$ cat config.mk
export PLATFORM = asap7
export DESIGN_NAME = muldiv_unit
export DESIGN_NICKNAME = d
export VERILOG_FILES = /design/src/rtl/muldiv_unit.sv
export SDC_FILE = /design/constraint.sdc
export NUM_CORES = 2
export LEC_CHECK = 0
export ABC_AREA = 0
export BUFFER_PORTS_ARGS = -buffer_cell BUFx2_ASAP7_75t_R
export CORE_MARGIN = 1
export CORE_UTILIZATION = 51
export CORNER = TC
export CTS_BUF_LIST = BUFx8_ASAP7_75t_R BUFx16f_ASAP7_75t_R
export CTS_CLUSTER_DIAMETER = 25
export DETAILED_ROUTE_END_ITERATION = 12
export PLACE_DENSITY = 0.67
export SLEW_MARGIN = 20
export SYNTH_ARGS = -nofsm -noshare
export SYNTH_HDL_FRONTEND = slang
export SYNTH_SLANG_ARGS = --single-unit
$ cat constraint.sdc
# times in ps, capacitances in fF
create_clock -name clk -period 3110 [get_ports clk]
set_input_delay 466.5 -clock clk [delete_from_list [all_inputs] [get_ports clk]]
set_output_delay 466.5 -clock clk [all_outputs]
set_load 3 [all_outputs]
$ cat src/rtl/muldiv_unit.sv
// -----------------------------------------------------------------------------
// muldiv_unit
//   Multi-cycle integer multiply/divide engine for the execute stage. It takes
//   decoded MULT/MULTU/DIV/DIVU operands and produces {hi,lo} for the HI/LO
//   writeback. While an operation is in flight, busy is raised so that the
//   hazard unit can stall younger HI/LO users.
//
//   The multiplier registers the full 64-bit product on accept. It then
//   counts MUL_LAT cycles before it reports the result. The divider is a
//   radix-2 restoring divider that performs one shift/subtract per cycle on
//   operand magnitudes. The sign fixup is applied on the final iteration
//   edge.
//
// Ports
//   clk     in   1   clock, rising edge
//   resetn  in   1   asynchronous active-low reset
//   start   in   1   request, accepted when start && !busy && !flush
//   op      in   2   00 MULT, 01 MULTU, 10 DIV, 11 DIVU (sampled on accept)
//   a       in   32  rs operand (sampled on accept)
//   b       in   32  rt operand (sampled on accept)
//   flush   in   1   abort any in-flight operation; wins over start
//   busy    out  1   operation in progress (state MUL or DIV)
//   done    out  1   one-cycle pulse, hi/lo valid
//   hi      out  32  product[63:32] or remainder
//   lo      out  32  product[31:0]  or quotient
// -----------------------------------------------------------------------------
module muldiv_unit #(
    parameter int MUL_LAT  = 2,
    parameter int DIV_ITER = 32
) (
    input  logic        clk,
    input  logic        resetn,
    input  logic        start,
    input  logic [1:0]  op,
    input  logic [31:0] a,
    input  logic [31:0] b,
    input  logic        flush,
    output logic        busy,
    output logic        done,
    output logic [31:0] hi,
    output logic [31:0] lo
);

    localparam int CNT_MAX = (MUL_LAT > DIV_ITER) ? MUL_LAT : DIV_ITER;
    localparam int CNT_W   = (CNT_MAX > 1) ? $clog2(CNT_MAX) : 1;
    localparam logic [CNT_W-1:0] MUL_CNT0 = CNT_W'(MUL_LAT - 1);
    localparam logic [CNT_W-1:0] DIV_CNT0 = CNT_W'(DIV_ITER - 1);

    typedef enum logic [1:0] {
        S_IDLE = 2'd0,
        S_MUL  = 2'd1,
        S_DIV  = 2'd2,
        S_DONE = 2'd3
    } state_t;

    // Magnitude of a possibly-signed operand; 0x80000000 maps onto itself,
    // which is the correct unsigned magnitude.
    function automatic logic [31:0] magnitude(input logic [31:0] v, input logic is_signed);
        return (is_signed && v[31]) ? (~v + 32'd1) : v;
    endfunction

    function automatic logic [31:0] apply_sign(input logic [31:0] v, input logic neg);
        return neg ? (~v + 32'd1) : v;
    endfunction

    state_t           state_q, state_d;
    logic [CNT_W-1:0] cnt_q, cnt_d;
    logic [63:0]      prod_q, prod_d;
    logic [31:0]      rem_q, rem_d;
    logic [31:0]      quo_q, quo_d;
    logic [31:0]      dvs_q, dvs_d;
    logic [31:0]      araw_q, araw_d;
    logic             q_neg_q, q_neg_d;
    logic             r_neg_q, r_neg_d;
    logic             dz_q, dz_d;
    logic             busy_q, busy_d;
    logic             done_q, done_d;
    logic [31:0]      hi_q, hi_d;
    logic [31:0]      lo_q, lo_d;

    logic             accept;
    logic             op_signed;
    logic [63:0]      mul_a, mul_b, mul_prod;
    logic [32:0]      rem_sh, rem_diff;
    logic             step_ge;
    logic [31:0]      rem_step, quo_step;

    assign accept    = start && !busy_q && !flush;
    assign op_signed = ~op[0];

    // Sign- or zero-extend to 64 bits; the low 64 bits of the product are then
    // correct for both MULT and MULTU.
    assign mul_a    = {{32{a[31] & op_signed}}, a};
    assign mul_b    = {{32{b[31] & op_signed}}, b};
    assign mul_prod = mul_a * mul_b;

    // One restoring-divide step: shift in the next dividend bit and subtract
    // the divisor when it fits. The partial remainder stays below the
    // divisor, so bit 32 of the difference is a clean borrow flag.
    assign rem_sh   = {rem_q, quo_q[31]};
    assign rem_diff = rem_sh - {1'b0, dvs_q};
    assign step_ge  = ~rem_diff[32];
    assign rem_step = step_ge ? rem_diff[31:0] : rem_sh[31:0];
    assign quo_step = {quo_q[30:0], step_ge};

    // ---------------- state register ----------------
    always_ff @(posedge clk or negedge resetn) begin
        if (!resetn) begin
            state_q <= S_IDLE;
        end else begin
            state_q <= state_d;
        end
    end

    // ---------------- next-state logic ----------------
    always_comb begin
        state_d = state_q;
        if (flush) begin
            state_d = S_IDLE;
        end else begin
            case (state_q)
                S_IDLE, S_DONE: begin
                    if (accept) state_d = op[1] ? S_DIV : S_MUL;
                    else        state_d = S_IDLE;
                end
                S_MUL, S_DIV: begin
                    if (cnt_q == '0) state_d = S_DONE;
                end
                default: state_d = S_IDLE;
            endcase
        end
    end

    // ---------------- datapath / counter ----------------
    always_comb begin
        cnt_d   = cnt_q;
        prod_d  = prod_q;
        rem_d   = rem_q;
        quo_d   = quo_q;
        dvs_d   = dvs_q;
        araw_d  = araw_q;
        q_neg_d = q_neg_q;
        r_neg_d = r_neg_q;
        dz_d    = dz_q;
        if (accept) begin
            cnt_d   = op[1] ? DIV_CNT0 : MUL_CNT0;
            prod_d  = mul_prod;
            rem_d   = '0;
            quo_d   = magnitude(a, op_signed);
            dvs_d   = magnitude(b, op_signed);
            araw_d  = a;
            q_neg_d = op_signed & (a[31] ^ b[31]);
            r_neg_d = op_signed & a[31];
            dz_d    = (b == 32'd0);
        end else if (!flush && (state_q == S_MUL || state_q == S_DIV)) begin
            if (cnt_q != '0) cnt_d = cnt_q - CNT_W'(1);
            if (state_q == S_DIV) begin
                rem_d = rem_step;
                quo_d = quo_step;
            end
        end
    end

    always_ff @(posedge clk or negedge resetn) begin
        if (!resetn) begin
            cnt_q   <= '0;
            prod_q  <= '0;
            rem_q   <= '0;
            quo_q   <= '0;
            dvs_q   <= '0;
            araw_q  <= '0;
            q_neg_q <= 1'b0;
            r_neg_q <= 1'b0;
            dz_q    <= 1'b0;
        end else begin
            cnt_q   <= cnt_d;
            prod_q  <= prod_d;
            rem_q   <= rem_d;
            quo_q   <= quo_d;
            dvs_q   <= dvs_d;
            araw_q  <= araw_d;
            q_neg_q <= q_neg_d;
            r_neg_q <= r_neg_d;
            dz_q    <= dz_d;
        end
    end

    // ---------------- output logic ----------------
    // Outputs are derived from the next state and registered, so there is no
    // combinational path from the inputs. hi/lo change only on entry to DONE.
    always_comb begin
        busy_d = (state_d == S_MUL) || (state_d == S_DIV);
        done_d = (state_d == S_DONE);
        hi_d   = hi_q;
        lo_d   = lo_q;
        if (state_d == S_DONE && state_q == S_MUL) begin
            hi_d = prod_q[63:32];
            lo_d = prod_q[31:0];
        end else if (state_d == S_DONE && state_q == S_DIV) begin
            if (dz_q) begin
                hi_d = araw_q;
                lo_d = 32'hFFFF_FFFF;
            end else begin
                hi_d = apply_sign(rem_step, r_neg_q);
                lo_d = apply_sign(quo_step, q_neg_q);
            end
        end
    end

    always_ff @(posedge clk or negedge resetn) begin
        if (!resetn) begin
            busy_q <= 1'b0;
            done_q <= 1'b0;
            hi_q   <= '0;
            lo_q   <= '0;
        end else begin
            busy_q <= busy_d;
            done_q <= done_d;
            hi_q   <= hi_d;
            lo_q   <= lo_d;
        end
    end

    assign busy = busy_q;
    assign done = done_q;
    assign hi   = hi_q;
    assign lo   = lo_q;

endmodule

$ cat asap7_excerpts/config.mk
# From asap7/config.mk (excerpt)
# A value set with ?= is a default, which the design's own settings replace.
export DONT_USE_CELLS          = *x1p*_ASAP7* *xp*_ASAP7*
export DONT_USE_CELLS          += SDF* ICG*
export MIN_ROUTING_LAYER       ?= M2
export MIN_CLK_ROUTING_LAYER   ?= M4
export MAX_ROUTING_LAYER       ?= M7
$ cat asap7_excerpts/tech.lef
# From asap7/lef/asap7_tech_1x_201209.lef (excerpt)
LAYER M2
  TYPE ROUTING ;
  DIRECTION HORIZONTAL ;
  WIDTH 0.018 ;
  PITCH 0.045 0.036 ;
END M2
LAYER M3
  TYPE ROUTING ;
  DIRECTION VERTICAL ;
  PITCH 0.036 ;
  WIDTH 0.018 ;
END M3
LAYER M4
  TYPE ROUTING ;
  DIRECTION HORIZONTAL ;
  PITCH 0.048 ;
  WIDTH 0.024 ;
END M4
LAYER M5
  TYPE ROUTING ;
  DIRECTION VERTICAL ;
  PITCH 0.048 ;
  WIDTH 0.024 ;
END M5
LAYER M6
  TYPE ROUTING ;
  DIRECTION HORIZONTAL ;
  PITCH 0.064 ;
  WIDTH 0.032 ;
END M6
LAYER M7
  TYPE ROUTING ;
  DIRECTION VERTICAL ;
  PITCH 0.064 ;
  WIDTH 0.032 ;
  TYPE ROUTING ;
  DIRECTION VERTICAL ;
END M7
# From asap7/lef/asap7sc7p5t_28_R_1x_220121a.lef (excerpt)
SITE asap7sc7p5t
  CLASS CORE ;
  SIZE 0.054 BY 0.270 ;
END asap7sc7p5t
$ cat asap7_excerpts/setRC.tcl
# From asap7/setRC.tcl (excerpt)
# Resistance in kohm and capacitance in fF, per um of wire. Final timing uses extracted values instead.
set_layer_rc -layer M2 -resistance 4.62311E-02 -capacitance 1.84542E-01
set_layer_rc -layer M3 -resistance 3.63251E-02 -capacitance 1.53955E-01
set_layer_rc -layer M4 -resistance 2.03083E-02 -capacitance 1.89434E-01
set_layer_rc -layer M5 -resistance 1.93005E-02 -capacitance 1.71593E-01
set_layer_rc -layer M6 -resistance 1.18619E-02 -capacitance 1.76146E-01
set_layer_rc -layer M7 -resistance 1.25311E-02 -capacitance 1.47030E-01
set_wire_rc -signal -resistance 3.23151E-02 -capacitance 1.73323E-01
set_wire_rc -clock -resistance 5.13971E-02 -capacitance 1.44549E-01
$ cat asap7_excerpts/cells.lib
/* Parts of the Liberty data used for synthesis and timing (excerpt, values as in the source). It
   holds, for a selection of cell families, the type with the most instances after synthesis. It
   also covers part of the worst setup path after layout. Delay tables are given for some arcs of
   that path, cut to the rows and columns near its slews and loads. Where several tables fit an
   arc's edges, the slowest sets its delay; tables that set no delay on this path are left out.
   Further tables are examples, with their first few index points only. Units and nominal
   conditions, the same in each file, are given once. Everything else is left out. */
/* asap7/lib/NLDM/asap7sc7p5t_AO_RVT_TT_nldm_211120.lib.gz */
library (asap7sc7p5t_AO_RVT_TT_nldm_211120) {
  delay_model : table_lookup;
  capacitive_load_unit (1,ff);
  leakage_power_unit : "1pW";
  time_unit : "1ps";
  voltage_unit : "1V";
  input_threshold_pct_fall : 50;
  input_threshold_pct_rise : 50;
  nom_temperature : 25;
  nom_voltage : 0.7;
  output_threshold_pct_fall : 50;
  output_threshold_pct_rise : 50;
  slew_lower_threshold_pct_fall : 10;
  slew_lower_threshold_pct_rise : 10;
  slew_upper_threshold_pct_fall : 90;
  slew_upper_threshold_pct_rise : 90;
  operating_conditions (PVT_0P7V_25C) {
    process : 1;
    temperature : 25;
    voltage : 0.7;
  }
  lu_table_template (delay_template_7x7_x1) {
    variable_1 : input_net_transition;
    variable_2 : total_output_net_capacitance;
  }
  cell (AOI22x1_ASAP7_75t_R) {
    area : 0.1458;
    pin (Y) {
      direction : output;
      function : "(!A1 * !B1) + (!A1 * !B2) + (!A2 * !B1) + (!A2 * !B2)";
      timing () {
        related_pin : "B2";
        timing_sense : negative_unate;
        timing_type : combinational;
        when : "(!A1 * !A2 * B1)";
        cell_fall (delay_template_7x7_x1) {
          index_1 ("10, 20, 40, 80");
          index_2 ("0.72, 1.44, 2.88");
          values ( \
            "10.9318, 13.0844, 17.2317", \
            "14.0227, 16.3458, 20.5912", \
            "18.1934, 21.3018, 26.6011", \
            "23.7087, 27.8965, 35.125" \
          );
        }
      }
    }
    pin (A1) {
      direction : input;
      capacitance : 1.07125;
    }
    pin (A2) {
      direction : input;
      capacitance : 1.20547;
    }
    pin (B1) {
      direction : input;
      capacitance : 0.977455;
    }
    pin (B2) {
      direction : input;
      capacitance : 1.12135;
    }
  }
}
/* asap7/lib/NLDM/asap7sc7p5t_INVBUF_RVT_TT_nldm_220122.lib.gz */
library (asap7sc7p5t_INVBUF_RVT_TT_nldm_211120) {
  lu_table_template (delay_template_7x7_x1) {
    variable_1 : input_net_transition;
    variable_2 : total_output_net_capacitance;
  }
  cell (BUFx2_ASAP7_75t_R) {
    area : 0.0729;
    leakage_power () {
      value : 136.426;
    }
    pin (Y) {
      direction : output;
      function : "A";
    }
    pin (A) {
      direction : input;
      capacitance : 0.534279;
    }
  }
  cell (BUFx3_ASAP7_75t_R) {
    area : 0.08748;
    pin (Y) {
      direction : output;
      function : "A";
      timing () {
        related_pin : "A";
        timing_sense : positive_unate;
        timing_type : combinational;
        cell_rise (delay_template_7x7_x1) {
          index_1 ("20, 40");
          index_2 ("23.04, 46.08, 92.16");
          values ( \
            "50.1283, 80.6707, 141.619", \
            "55.5787, 85.9752, 146.954" \
          );
        }
      }
    }
    pin (A) {
      direction : input;
      capacitance : 0.62959;
    }
  }
  cell (INVx1_ASAP7_75t_R) {
    area : 0.04374;
    leakage_power () {
      value : 51.1588;
    }
    pin (Y) {
      direction : output;
      function : "!A";
      timing () {
        related_pin : "A";
        timing_sense : negative_unate;
        timing_type : combinational;
        cell_rise (delay_template_7x7_x1) {
          index_1 ("10, 20, 40, 80, 160");
          index_2 ("0.72, 1.44, 2.88");
          values ( \
            "8.69936, 11.6159, 17.3129", \
            "11.5932, 15.2686, 21.1646", \
            "15.6899, 20.6986, 28.2361", \
            "21.0838, 28.1233, 38.7407", \
            "28.5652, 38.3047, 53.061" \
          );
        }
      }
    }
    pin (A) {
      direction : input;
      capacitance : 0.619928;
    }
  }
}
/* asap7/lib/NLDM/asap7sc7p5t_OA_RVT_TT_nldm_211120.lib.gz */
library (asap7sc7p5t_OA_RVT_TT_nldm_211120) {
  lu_table_template (delay_template_7x7_x1) {
    variable_1 : input_net_transition;
    variable_2 : total_output_net_capacitance;
  }
  cell (OA21x2_ASAP7_75t_R) {
    area : 0.10206;
    pin (Y) {
      direction : output;
      function : "(A1 * B) + (A2 * B)";
      timing () {
        related_pin : "B";
        timing_sense : positive_unate;
        timing_type : combinational;
        when : "(A1 * !A2)";
        cell_fall (delay_template_7x7_x1) {
          index_1 ("5, 10, 20");
          index_2 ("1.44, 2.88");
          values ( \
            "16.9089, 19.8966", \
            "18.7101, 21.695", \
            "22.3075, 25.2924" \
          );
        }
      }
    }
    pin (A1) {
      direction : input;
      capacitance : 0.554684;
    }
    pin (A2) {
      direction : input;
      capacitance : 0.584891;
    }
    pin (B) {
      direction : input;
      capacitance : 0.572654;
    }
  }
}
/* asap7/lib/NLDM/asap7sc7p5t_SIMPLE_RVT_TT_nldm_211120.lib.gz */
library (asap7sc7p5t_SIMPLE_RVT_TT_nldm_211120) {
  lu_table_template (delay_template_7x7_x1) {
    variable_1 : input_net_transition;
    variable_2 : total_output_net_capacitance;
  }
  power_lut_template (power_template_7x7_x1) {
    variable_1 : input_transition_time;
    variable_2 : total_output_net_capacitance;
  }
  cell (AND2x2_ASAP7_75t_R) {
    area : 0.08748;
    leakage_power () {
      value : 149.786;
    }
    pin (Y) {
      direction : output;
      function : "(A * B)";
      timing () {
        related_pin : "A";
        timing_sense : positive_unate;
        timing_type : combinational;
        cell_rise (delay_template_7x7_x1) {
          index_1 ("80, 160, 320");
          index_2 ("1.44, 2.88, 5.76");
          values ( \
            "32.5151, 36.3332, 42.7729", \
            "39.8193, 43.8073, 50.371", \
            "48.5292, 52.9211, 59.8554" \
          );
        }
      }
    }
    pin (A) {
      direction : input;
      capacitance : 0.483326;
    }
    pin (B) {
      direction : input;
      capacitance : 0.526322;
    }
  }
  cell (FAx1_ASAP7_75t_R) {
    area : 0.20412;
    leakage_power () {
      value : 212.189;
    }
    pin (CON) {
      direction : output;
      function : "(!A * !B) + (!A * !CI) + (!B * !CI)";
      timing () {
        related_pin : "A";
        timing_sense : negative_unate;
        timing_type : combinational;
        when : "(B * !CI)";
        cell_rise (delay_template_7x7_x1) {
          index_1 ("40, 80");
          index_2 ("0.72, 1.44");
          values ( \
            "29.1153, 35.0914", \
            "36.5732, 43.8283" \
          );
        }
      }
      internal_power () {
        related_pin : "CI";
        when : "(!A * B)";
        rise_power (power_template_7x7_x1) {
          index_1 ("5, 10, 20");
          index_2 ("0.72, 1.44");
          values ( \
            "0.210659, 0.211477", \
            "0.209169, 0.209889", \
            "0.204622, 0.206806" \
          );
        }
      }
    }
    pin (SN) {
      direction : output;
      function : "(A * B * !CI) + (A * !B * CI) + (!A * B * CI) + (!A * !B * !CI)";
    }
    pin (A) {
      direction : input;
      capacitance : 1.82696;
    }
    pin (B) {
      direction : input;
      capacitance : 1.99671;
    }
    pin (CI) {
      direction : input;
      capacitance : 1.49446;
    }
  }
  cell (XNOR2x2_ASAP7_75t_R) {
    area : 0.16038;
    leakage_power () {
      value : 236.537;
    }
    pin (Y) {
      direction : output;
      function : "(A * B) + (!A * !B)";
    }
    pin (A) {
      direction : input;
      capacitance : 0.972655;
    }
    pin (B) {
      direction : input;
      capacitance : 0.940348;
    }
  }
  cell (XOR2x2_ASAP7_75t_R) {
    area : 0.16038;
    pin (Y) {
      direction : output;
      function : "(A * !B) + (!A * B)";
      timing () {
        related_pin : "B";
        timing_sense : negative_unate;
        timing_type : combinational;
        when : "A";
        cell_rise (delay_template_7x7_x1) {
          index_1 ("40, 80, 160");
          index_2 ("1.44, 2.88, 5.76");
          values ( \
            "43.6157, 47.4716, 53.9766", \
            "52.0016, 55.7896, 62.2897", \
            "63.9462, 67.7605, 74.2719" \
          );
        }
      }
    }
    pin (A) {
      direction : input;
      capacitance : 0.920837;
    }
    pin (B) {
      direction : input;
      capacitance : 0.972031;
    }
  }
}
Word-level counts from Yosys, hierarchy flattened. Cells that the tools add are included.

Input port bits: 70. Bits in registers: 268. Output and inout bits: 66. Logic and storage cells: 86.

Eq/ne operators: 6. Add/subtract/negate cells: 6. Multipliers: 1. Bitwise operators: 10. Mux-type cells: 26. Reductions and logical operators: 23.

Operator list (number): $mux W32 (17); $add A32 B1 Y32 const B (4); $not A32 Y32 (4); $mul A33 B33 Y64 (1); $sub A33 B32 Y33 (1); $logic_not A32 Y1 (1); $mux W5 (4); $eq A2 B2 Y1 const B (4); $mux W2 (4); $reduce_bool A2 Y1 (4); $logic_and A1 B1 Y1 (7); $logic_not A5 Y1 (1); $reduce_bool A5 Y1 (1); $sub A5 B1 Y5 const B (1); $eq A2 B1 Y1 const B (2); $pmux W2 S2 (1); $reduce_and A2 Y1 (2); $reduce_or A2 Y1 (2); $and A1 B1 Y1 (3); $logic_not A1 Y1 (2); $logic_not A2 Y1 (1); $logic_or A1 B1 Y1 (2); $not A1 Y1 (2); $xor A1 B1 Y1 (1).

Depth between registers and ports, before layout.
Depth after elaboration: 10. Depth in mapped cells: 34. Gate-level depth less buffers: 31.

Worst setup path before layout. No wires, ideal clock.

Path kind: input to register. Start point: input b[6]. End point: register prod_q[57]. Slack: 1575.7 ps. Setup time: 18.9 ps. Required time: 3091.1 ps. Data arrival time: 1515.4 ps. Stages on the path: 27. Cell sequence: BUFx2 > XNOR2x2 > XNOR2x2 > AND2x2 > XOR2x2 > XOR2x2 > AND3x1 > AO21x1 > XOR2x2 > INVx1 > FAx1 > INVx1 > FAx1 > INVx1 > FAx1 > INVx1 > FAx1 > XOR2x2 > AND4x1 > AND5x1 > AOI22x1 > OA211x2 > OA21x2 > OA21x2 > OA21x2 > XNOR2x2 > OA21x2.

Cells in the longest elaborated chain, start to end: 1.

RTL lines: start, declared (line 36) `input logic [31:0] b,`; $mul A33 B33 Y64 (line 95) `assign mul_prod = mul_a * mul_b;`; end signal, assigned (line 177) `prod_q <= prod_d;`; end, declared (line 68) `logic [63:0] prod_q, prod_d;`.

Every way passes these cells. A chain may end at the register's enable or synchronous reset.

Final worst setup path.
Start point: input op[0]. End point: register prod_q[61].

Cells in the longest elaborated chain, start to end: 3.

RTL lines: start, declared (line 34) `input logic [1:0] op,`; $not A1 Y1 * (line 89) `assign op_signed = ~op[0];`; $and A1 B1 Y1, on equally long branches (line 93, 94); $mul A33 B33 Y64 * (line 95).

Every way passes the cells marked *; elsewhere a longest branch is shown, timed or not.

The excerpt's cells in the synthesized netlist.
Cells by type: INVx1 (number 1978, total area 86.518 um^2); AND2x2 (number 1120, total area 97.978 um^2); FAx1 (number 1030, total area 210.244 um^2); XNOR2x2 (number 418, total area 67.039 um^2); BUFx2 (number 404, total area 29.452 um^2); OA21x2 (number 217, total area 22.147 um^2); XOR2x2 (number 172, total area 27.585 um^2); AOI22x1 (number 16, total area 2.333 um^2); other types (33) (number 1895, total area 270.736 um^2); all cells (number 7250, total area 814.031 um^2).

Slew, load and delay along the final worst setup path. With extracted wires. A load is pins plus wire; the timer also models wire resistance, so a delay can differ from the table's value at that load.

Path kind: input to register. Input arrival: 466.5 ps.

Arcs: BUFx2 (timing arc A->Y, edges fall->fall, wire delay to the input 0.1 ps, slew at the input 0.2 ps, fanout 22, output load 29.38 fF, arc delay 44.2 ps, arrival at the output 510.8 ps); INVx1 (timing arc A->Y, edges fall->rise, wire delay to the input 33.9 ps, slew at the input 154.4 ps, fanout 1, output load 0.65 fF, arc delay 27.1 ps, arrival at the output 571.7 ps); BUFx3 (timing arc A->Y, edges rise->rise, wire delay to the input 0.0 ps, slew at the input 32.5 ps, fanout 23, output load 23.72 fF, arc delay 50.0 ps, arrival at the output 621.8 ps); AND2x2 (timing arc B->Y, edges rise->rise, wire delay to the input 6.7 ps, slew at the input 82.6 ps, fanout 49, output load 42.54 fF, arc delay 112.7 ps, arrival at the output 741.2 ps); AND2x2 (timing arc A->Y, edges rise->rise, wire delay to the input 17.7 ps, slew at the input 213.7 ps, fanout 5, output load 4.77 fF, arc delay 51.1 ps, arrival at the output 810.1 ps); XOR2x2 (timing arc A->Y, edges rise->fall, wire delay to the input 0.2 ps, slew at the input 30.0 ps, fanout 4, output load 4.02 fF, arc delay 37.4 ps, arrival at the output 847.7 ps); XOR2x2 (timing arc A->Y, edges fall->rise, wire delay to the input 0.3 ps, slew at the input 21.7 ps, fanout 11, output load 12.26 fF, arc delay 60.5 ps, arrival at the output 908.5 ps); INVx1 (timing arc A->Y, edges rise->fall, wire delay to the input 1.5 ps, slew at the input 61.2 ps, fanout 1, output load 2.10 fF, arc delay 24.6 ps, arrival at the output 934.7 ps); FAx1 (timing arc B->CON, edges fall->rise, wire delay to the input 0.1 ps, slew at the input 28.7 ps, fanout 2, output load 2.01 fF, arc delay 38.3 ps, arrival at the output 973.1 ps); FAx1 (timing arc CON->SN, edges rise->fall, wire delay to the input 0.0 ps, slew at the input 56.1 ps, fanout 1, output load 1.94 fF, arc delay 29.2 ps, arrival at the output 1002.2 ps); FAx1 (timing arc A->CON, edges fall->rise, wire delay to the input 0.2 ps, slew at the input 61.9 ps, fanout 1, output load 0.69 fF, arc delay 32.9 ps, arrival at the output 1035.3 ps); FAx1 (timing arc CON->SN, edges rise->fall, wire delay to the input 0.0 ps, slew at the input 53.2 ps, fanout 1, output load 0.71 fF, arc delay 20.0 ps, arrival at the output 1055.4 ps); [7 not listed]; INVx1 (timing arc A->Y, edges fall->rise, wire delay to the input 0.1 ps, slew at the input 27.3 ps, fanout 1, output load 1.89 fF, arc delay 19.2 ps, arrival at the output 1280.5 ps); FAx1 (timing arc A->SN, edges rise->fall, wire delay to the input 0.1 ps, slew at the input 23.5 ps, fanout 6, output load 6.42 fF, arc delay 147.0 ps, arrival at the output 1427.7 ps); XOR2x2 (timing arc B->Y, edges fall->rise, wire delay to the input 0.6 ps, slew at the input 145.7 ps, fanout 3, output load 2.36 fF, arc delay 64.2 ps, arrival at the output 1492.5 ps); AND4x1 (timing arc D->Y, edges rise->rise, wire delay to the input 0.1 ps, slew at the input 19.9 ps, fanout 2, output load 1.86 fF, arc delay 38.1 ps, arrival at the output 1530.8 ps); AND5x1 (timing arc E->Y, edges rise->rise, wire delay to the input 0.2 ps, slew at the input 24.9 ps, fanout 2, output load 2.27 fF, arc delay 49.5 ps, arrival at the output 1580.5 ps); AOI22x1 (timing arc B2->Y, edges rise->fall, wire delay to the input 0.1 ps, slew at the input 29.5 ps, fanout 1, output load 0.55 fF, arc delay 15.4 ps, arrival at the output 1596.0 ps); OA211x2 (timing arc C->Y, edges fall->fall, wire delay to the input 0.1 ps, slew at the input 17.4 ps, fanout 1, output load 0.72 fF, arc delay 39.2 ps, arrival at the output 1635.2 ps); OA21x2 (timing arc B->Y, edges fall->fall, wire delay to the input 0.1 ps, slew at the input 12.9 ps, fanout 2, output load 1.88 fF, arc delay 20.6 ps, arrival at the output 1655.9 ps); OA21x2 (timing arc A2->Y, edges fall->fall, wire delay to the input 0.2 ps, slew at the input 13.0 ps, fanout 3, output load 3.10 fF, arc delay 29.8 ps, arrival at the output 1685.9 ps); OA21x2 (timing arc A1->Y, edges fall->fall, wire delay to the input 0.5 ps, slew at the input 17.3 ps, fanout 1, output load 1.07 fF, arc delay 26.0 ps, arrival at the output 1712.4 ps); XNOR2x2 (timing arc B->Y, edges fall->rise, wire delay to the input 0.1 ps, slew at the input 10.0 ps, fanout 1, output load 0.67 fF, arc delay 28.0 ps, arrival at the output 1740.5 ps); OA21x2 (timing arc A2->Y, edges rise->rise, wire delay to the input 0.0 ps, slew at the input 9.2 ps, fanout 1, output load 0.78 fF, arc delay 20.0 ps, arrival at the output 1760.6 ps).

Data arrival time: 1760.6 ps. Required time: 3178.3 ps. Slack: 1417.6 ps.

==> flow_summary.toml <==
[status]
status = "finished clean"

[global_route]
grt.overflow.total = 0
grt_pass1_vias = 54099
grt_use_total = 0.135
grt_pass1_wl_um = 30000
grt_max_degree = 137

[clock_network]
cts.root.buffer_cell = "BUFx8"
htree_levels = 1
clk_latency_ps = 92
cts_made_buffers = 15
cts_sinks = 268
post_cts_resized = 0
cts_hold_buf = 0
tritoncts = "built"
postCtsSetupBuffers = 0
max-clock-path-buffers = 3
clk_pin_slew_worst_paths_ps = 16

[setup_path]
critPathTopFamily = "adder cells"
required_ps = 3178
cp_data_arrival_time_ps = 1761
slowest_stage = "FAx1"
path_buf_inv = 8
cp-end-kind = "flip-flop"
start_kind = "primary input"
cp.depth = 28
critPathMaxFanout = 49
worstSetupPathType = "primary input to flip-flop"
critical_path.max_stage_delay_ps = 147
reg2regPathDepth = 19

[finish]
nets = 8435
syn_to_final_growth_pct = 2.04
antenna_cells = 0
regArea_um2 = 102
drive_gt1_frac = 0.348
utilization = 0.524
multi_input_area_um2 = 596
final_common_cell = "INVx1"
final_cell_mix = "INVx1, AND2x2, FAx1"
nFillCells = 8572
instances_no_fill = 7712

[drt]
wl_per_cell_um = 2.52
drc = 0
vias_per_cell = 7.38
antenna_left = 0
drtIter0Drc = 1609
vias = 56878
firstDrtPassIters = 5
drt_wl_total_um = 19400

[placement]
post-place-cells = 7681
portBuffers = 135
place_congestion = 0.604
place_hpwl_um = 15200

[synthesis]
ys_ff_latch = 268
yosys_warnings = 1
synth.avg_cell_area_um2 = 0.112
netlist_area_um2 = 814
synthCells = 7250
synth_cell_type_count = 41
synth_ff_type = "DFFASRHQNx1"
yosysSeqAreaShare = 0.125
async_flop_share = 1.00

[die]
fp-row-count = 147
pin_count = 136
die_height_um = 42.0
die-width_um = 42.0
start_util = 0.514
coreArea_um2 = 1580
die_area_um2 = 1760

[worst_hold_path]
hold_path_class = "flip-flop to flip-flop"
min_path_cells = 1

[timing]
final_max_slew_viol_count = 0
finalSetupTns_ps = 0
rsz0062_at_grt = "no"
final_hold_viol_count = 0
setup_violations = 0
fin_hold_ws_ps = 56.0
fin_crit_ps = 1692
tightest_slew_ps = 303
relSlewSlack = 0.0530
timing.final.crit_share = 0.544
fin_skew_ps = 11.6
clock.fmax_mhz = 591

[job]
max-cap-violations = 0
final timing paths:
path                          start         end  slack [ps]
max in group asynchronous    resetn  prod_q[29]        2506
min in group asynchronous    resetn   rem_q[26]         393
setup reg to reg           dvs_q[0]      hi[17]        2292
hold / removal               lo[18]      lo[18]          56
setup / recovery              op[0]  prod_q[61]        1418
hold reg to reg              lo[18]      lo[18]          56
logic make-up (layout without fill, tap and decap cells):
| group | Yosys count | count (layout) | synth area share |
|---|---|---|---|
| AND/OR/NAND/NOR | 2026 | 2026 | 0.220 |
| AO/OA/AOI/OAI | 787 | 787 | 0.111 |
| flip-flops | 268 | 268 | 0.125 |
| other | 1 | 268 | 0.0000537 |
| adder cells (fa/ha/maj) | 1196 | 1196 | 0.285 |
| XOR/XNOR | 590 | 590 | 0.116 |
| buffers and inverters | 2382 | 2209 | 0.142 |
through the flow:
stage	cell area (um2)	worst slack, ps
final	831	1418
after global routing	831	1374
after CTS	829	1437
after detailed placement	823	1339
after global placement	823	1357
after floorplan	826	1576
Yosys cell counts (63+ instances only):
library cell / n / area, um2
AO21x1: 183 / 16.0
OR3x1: 118 / 10.3
OAI21x1: 76 / 8.86
XNOR2x2: 418 / 67.0
BUFx2: 404 / 29.5
INVx1: 1978 / 86.5
NOR2x1: 187 / 16.4
AOI21x1: 63 / 7.35
NAND2x1: 262 / 22.9
OA21x2: 217 / 22.1
AND2x2: 1120 / 98.0
OR2x2: 129 / 11.3
FAx1: 1030 / 210
DFFASRHQNx1: 268 / 102
XOR2x2: 172 / 27.6
OA211x2: 66 / 7.70
AND3x1: 123 / 10.8
MAJx2: 166 / 21.8
flip-flops by register name, indices dropped and copies added, names as in the netlist:
signal	cells
prod_q	64
araw_q	32
dvs_q	32
hi	32
lo	32
quo_q	32
rem_q	32
cnt_q	5
state_q	2
busy	1
done	1
dz_q	1
q_neg_q	1
r_neg_q	1
metal layers:
metal	up-vias	GRT usage	wire (um)
M1	18934	-	-
M2	33406	0.318	6310
M3	4212	0.285	9840
M4	318	0.0290	2740
M5	8	0.0216	492
M6	0	0	14
M7	-	0	0
cell type report:
| cell class | count | share of cell area |
|---|---|---|
| Multi-Input combinational cell | 4599 | 0.718 |
| Sequential cell | 268 | 0.122 |
| Inverter | 1978 | 0.104 |
| Timing Repair Buffer | 205 | 0.0214 |
| Tie cell | 268 | 0.0141 |
| Tap cell | 368 | 0.0129 |
| Clock buffer | 16 | 0.00548 |
| Clock inverter | 10 | 0.00156 |
worst reg2reg max path, stage delays in order, from the launching register on:
cell         delay, ps
DFFASRHQNx1         70
INVx1               25
NAND2x1             17
INVx1               17
FAx1                27
MAJx2               38
OA211x2             35
OA211x2             40
OAI21x1             27
AOI21x1             40
OA21x2              58
XNOR2x2             83
AO221x1             77
AND3x1              39
AND4x1              52
OR2x2               31
XNOR2x2             36
AO221x1             30
OA211x2             40
AOI21x1             14
Power is left out: the tool's default activity adds up to more than one toggle a clock period on the data nets, which glitch-free logic cannot reach.
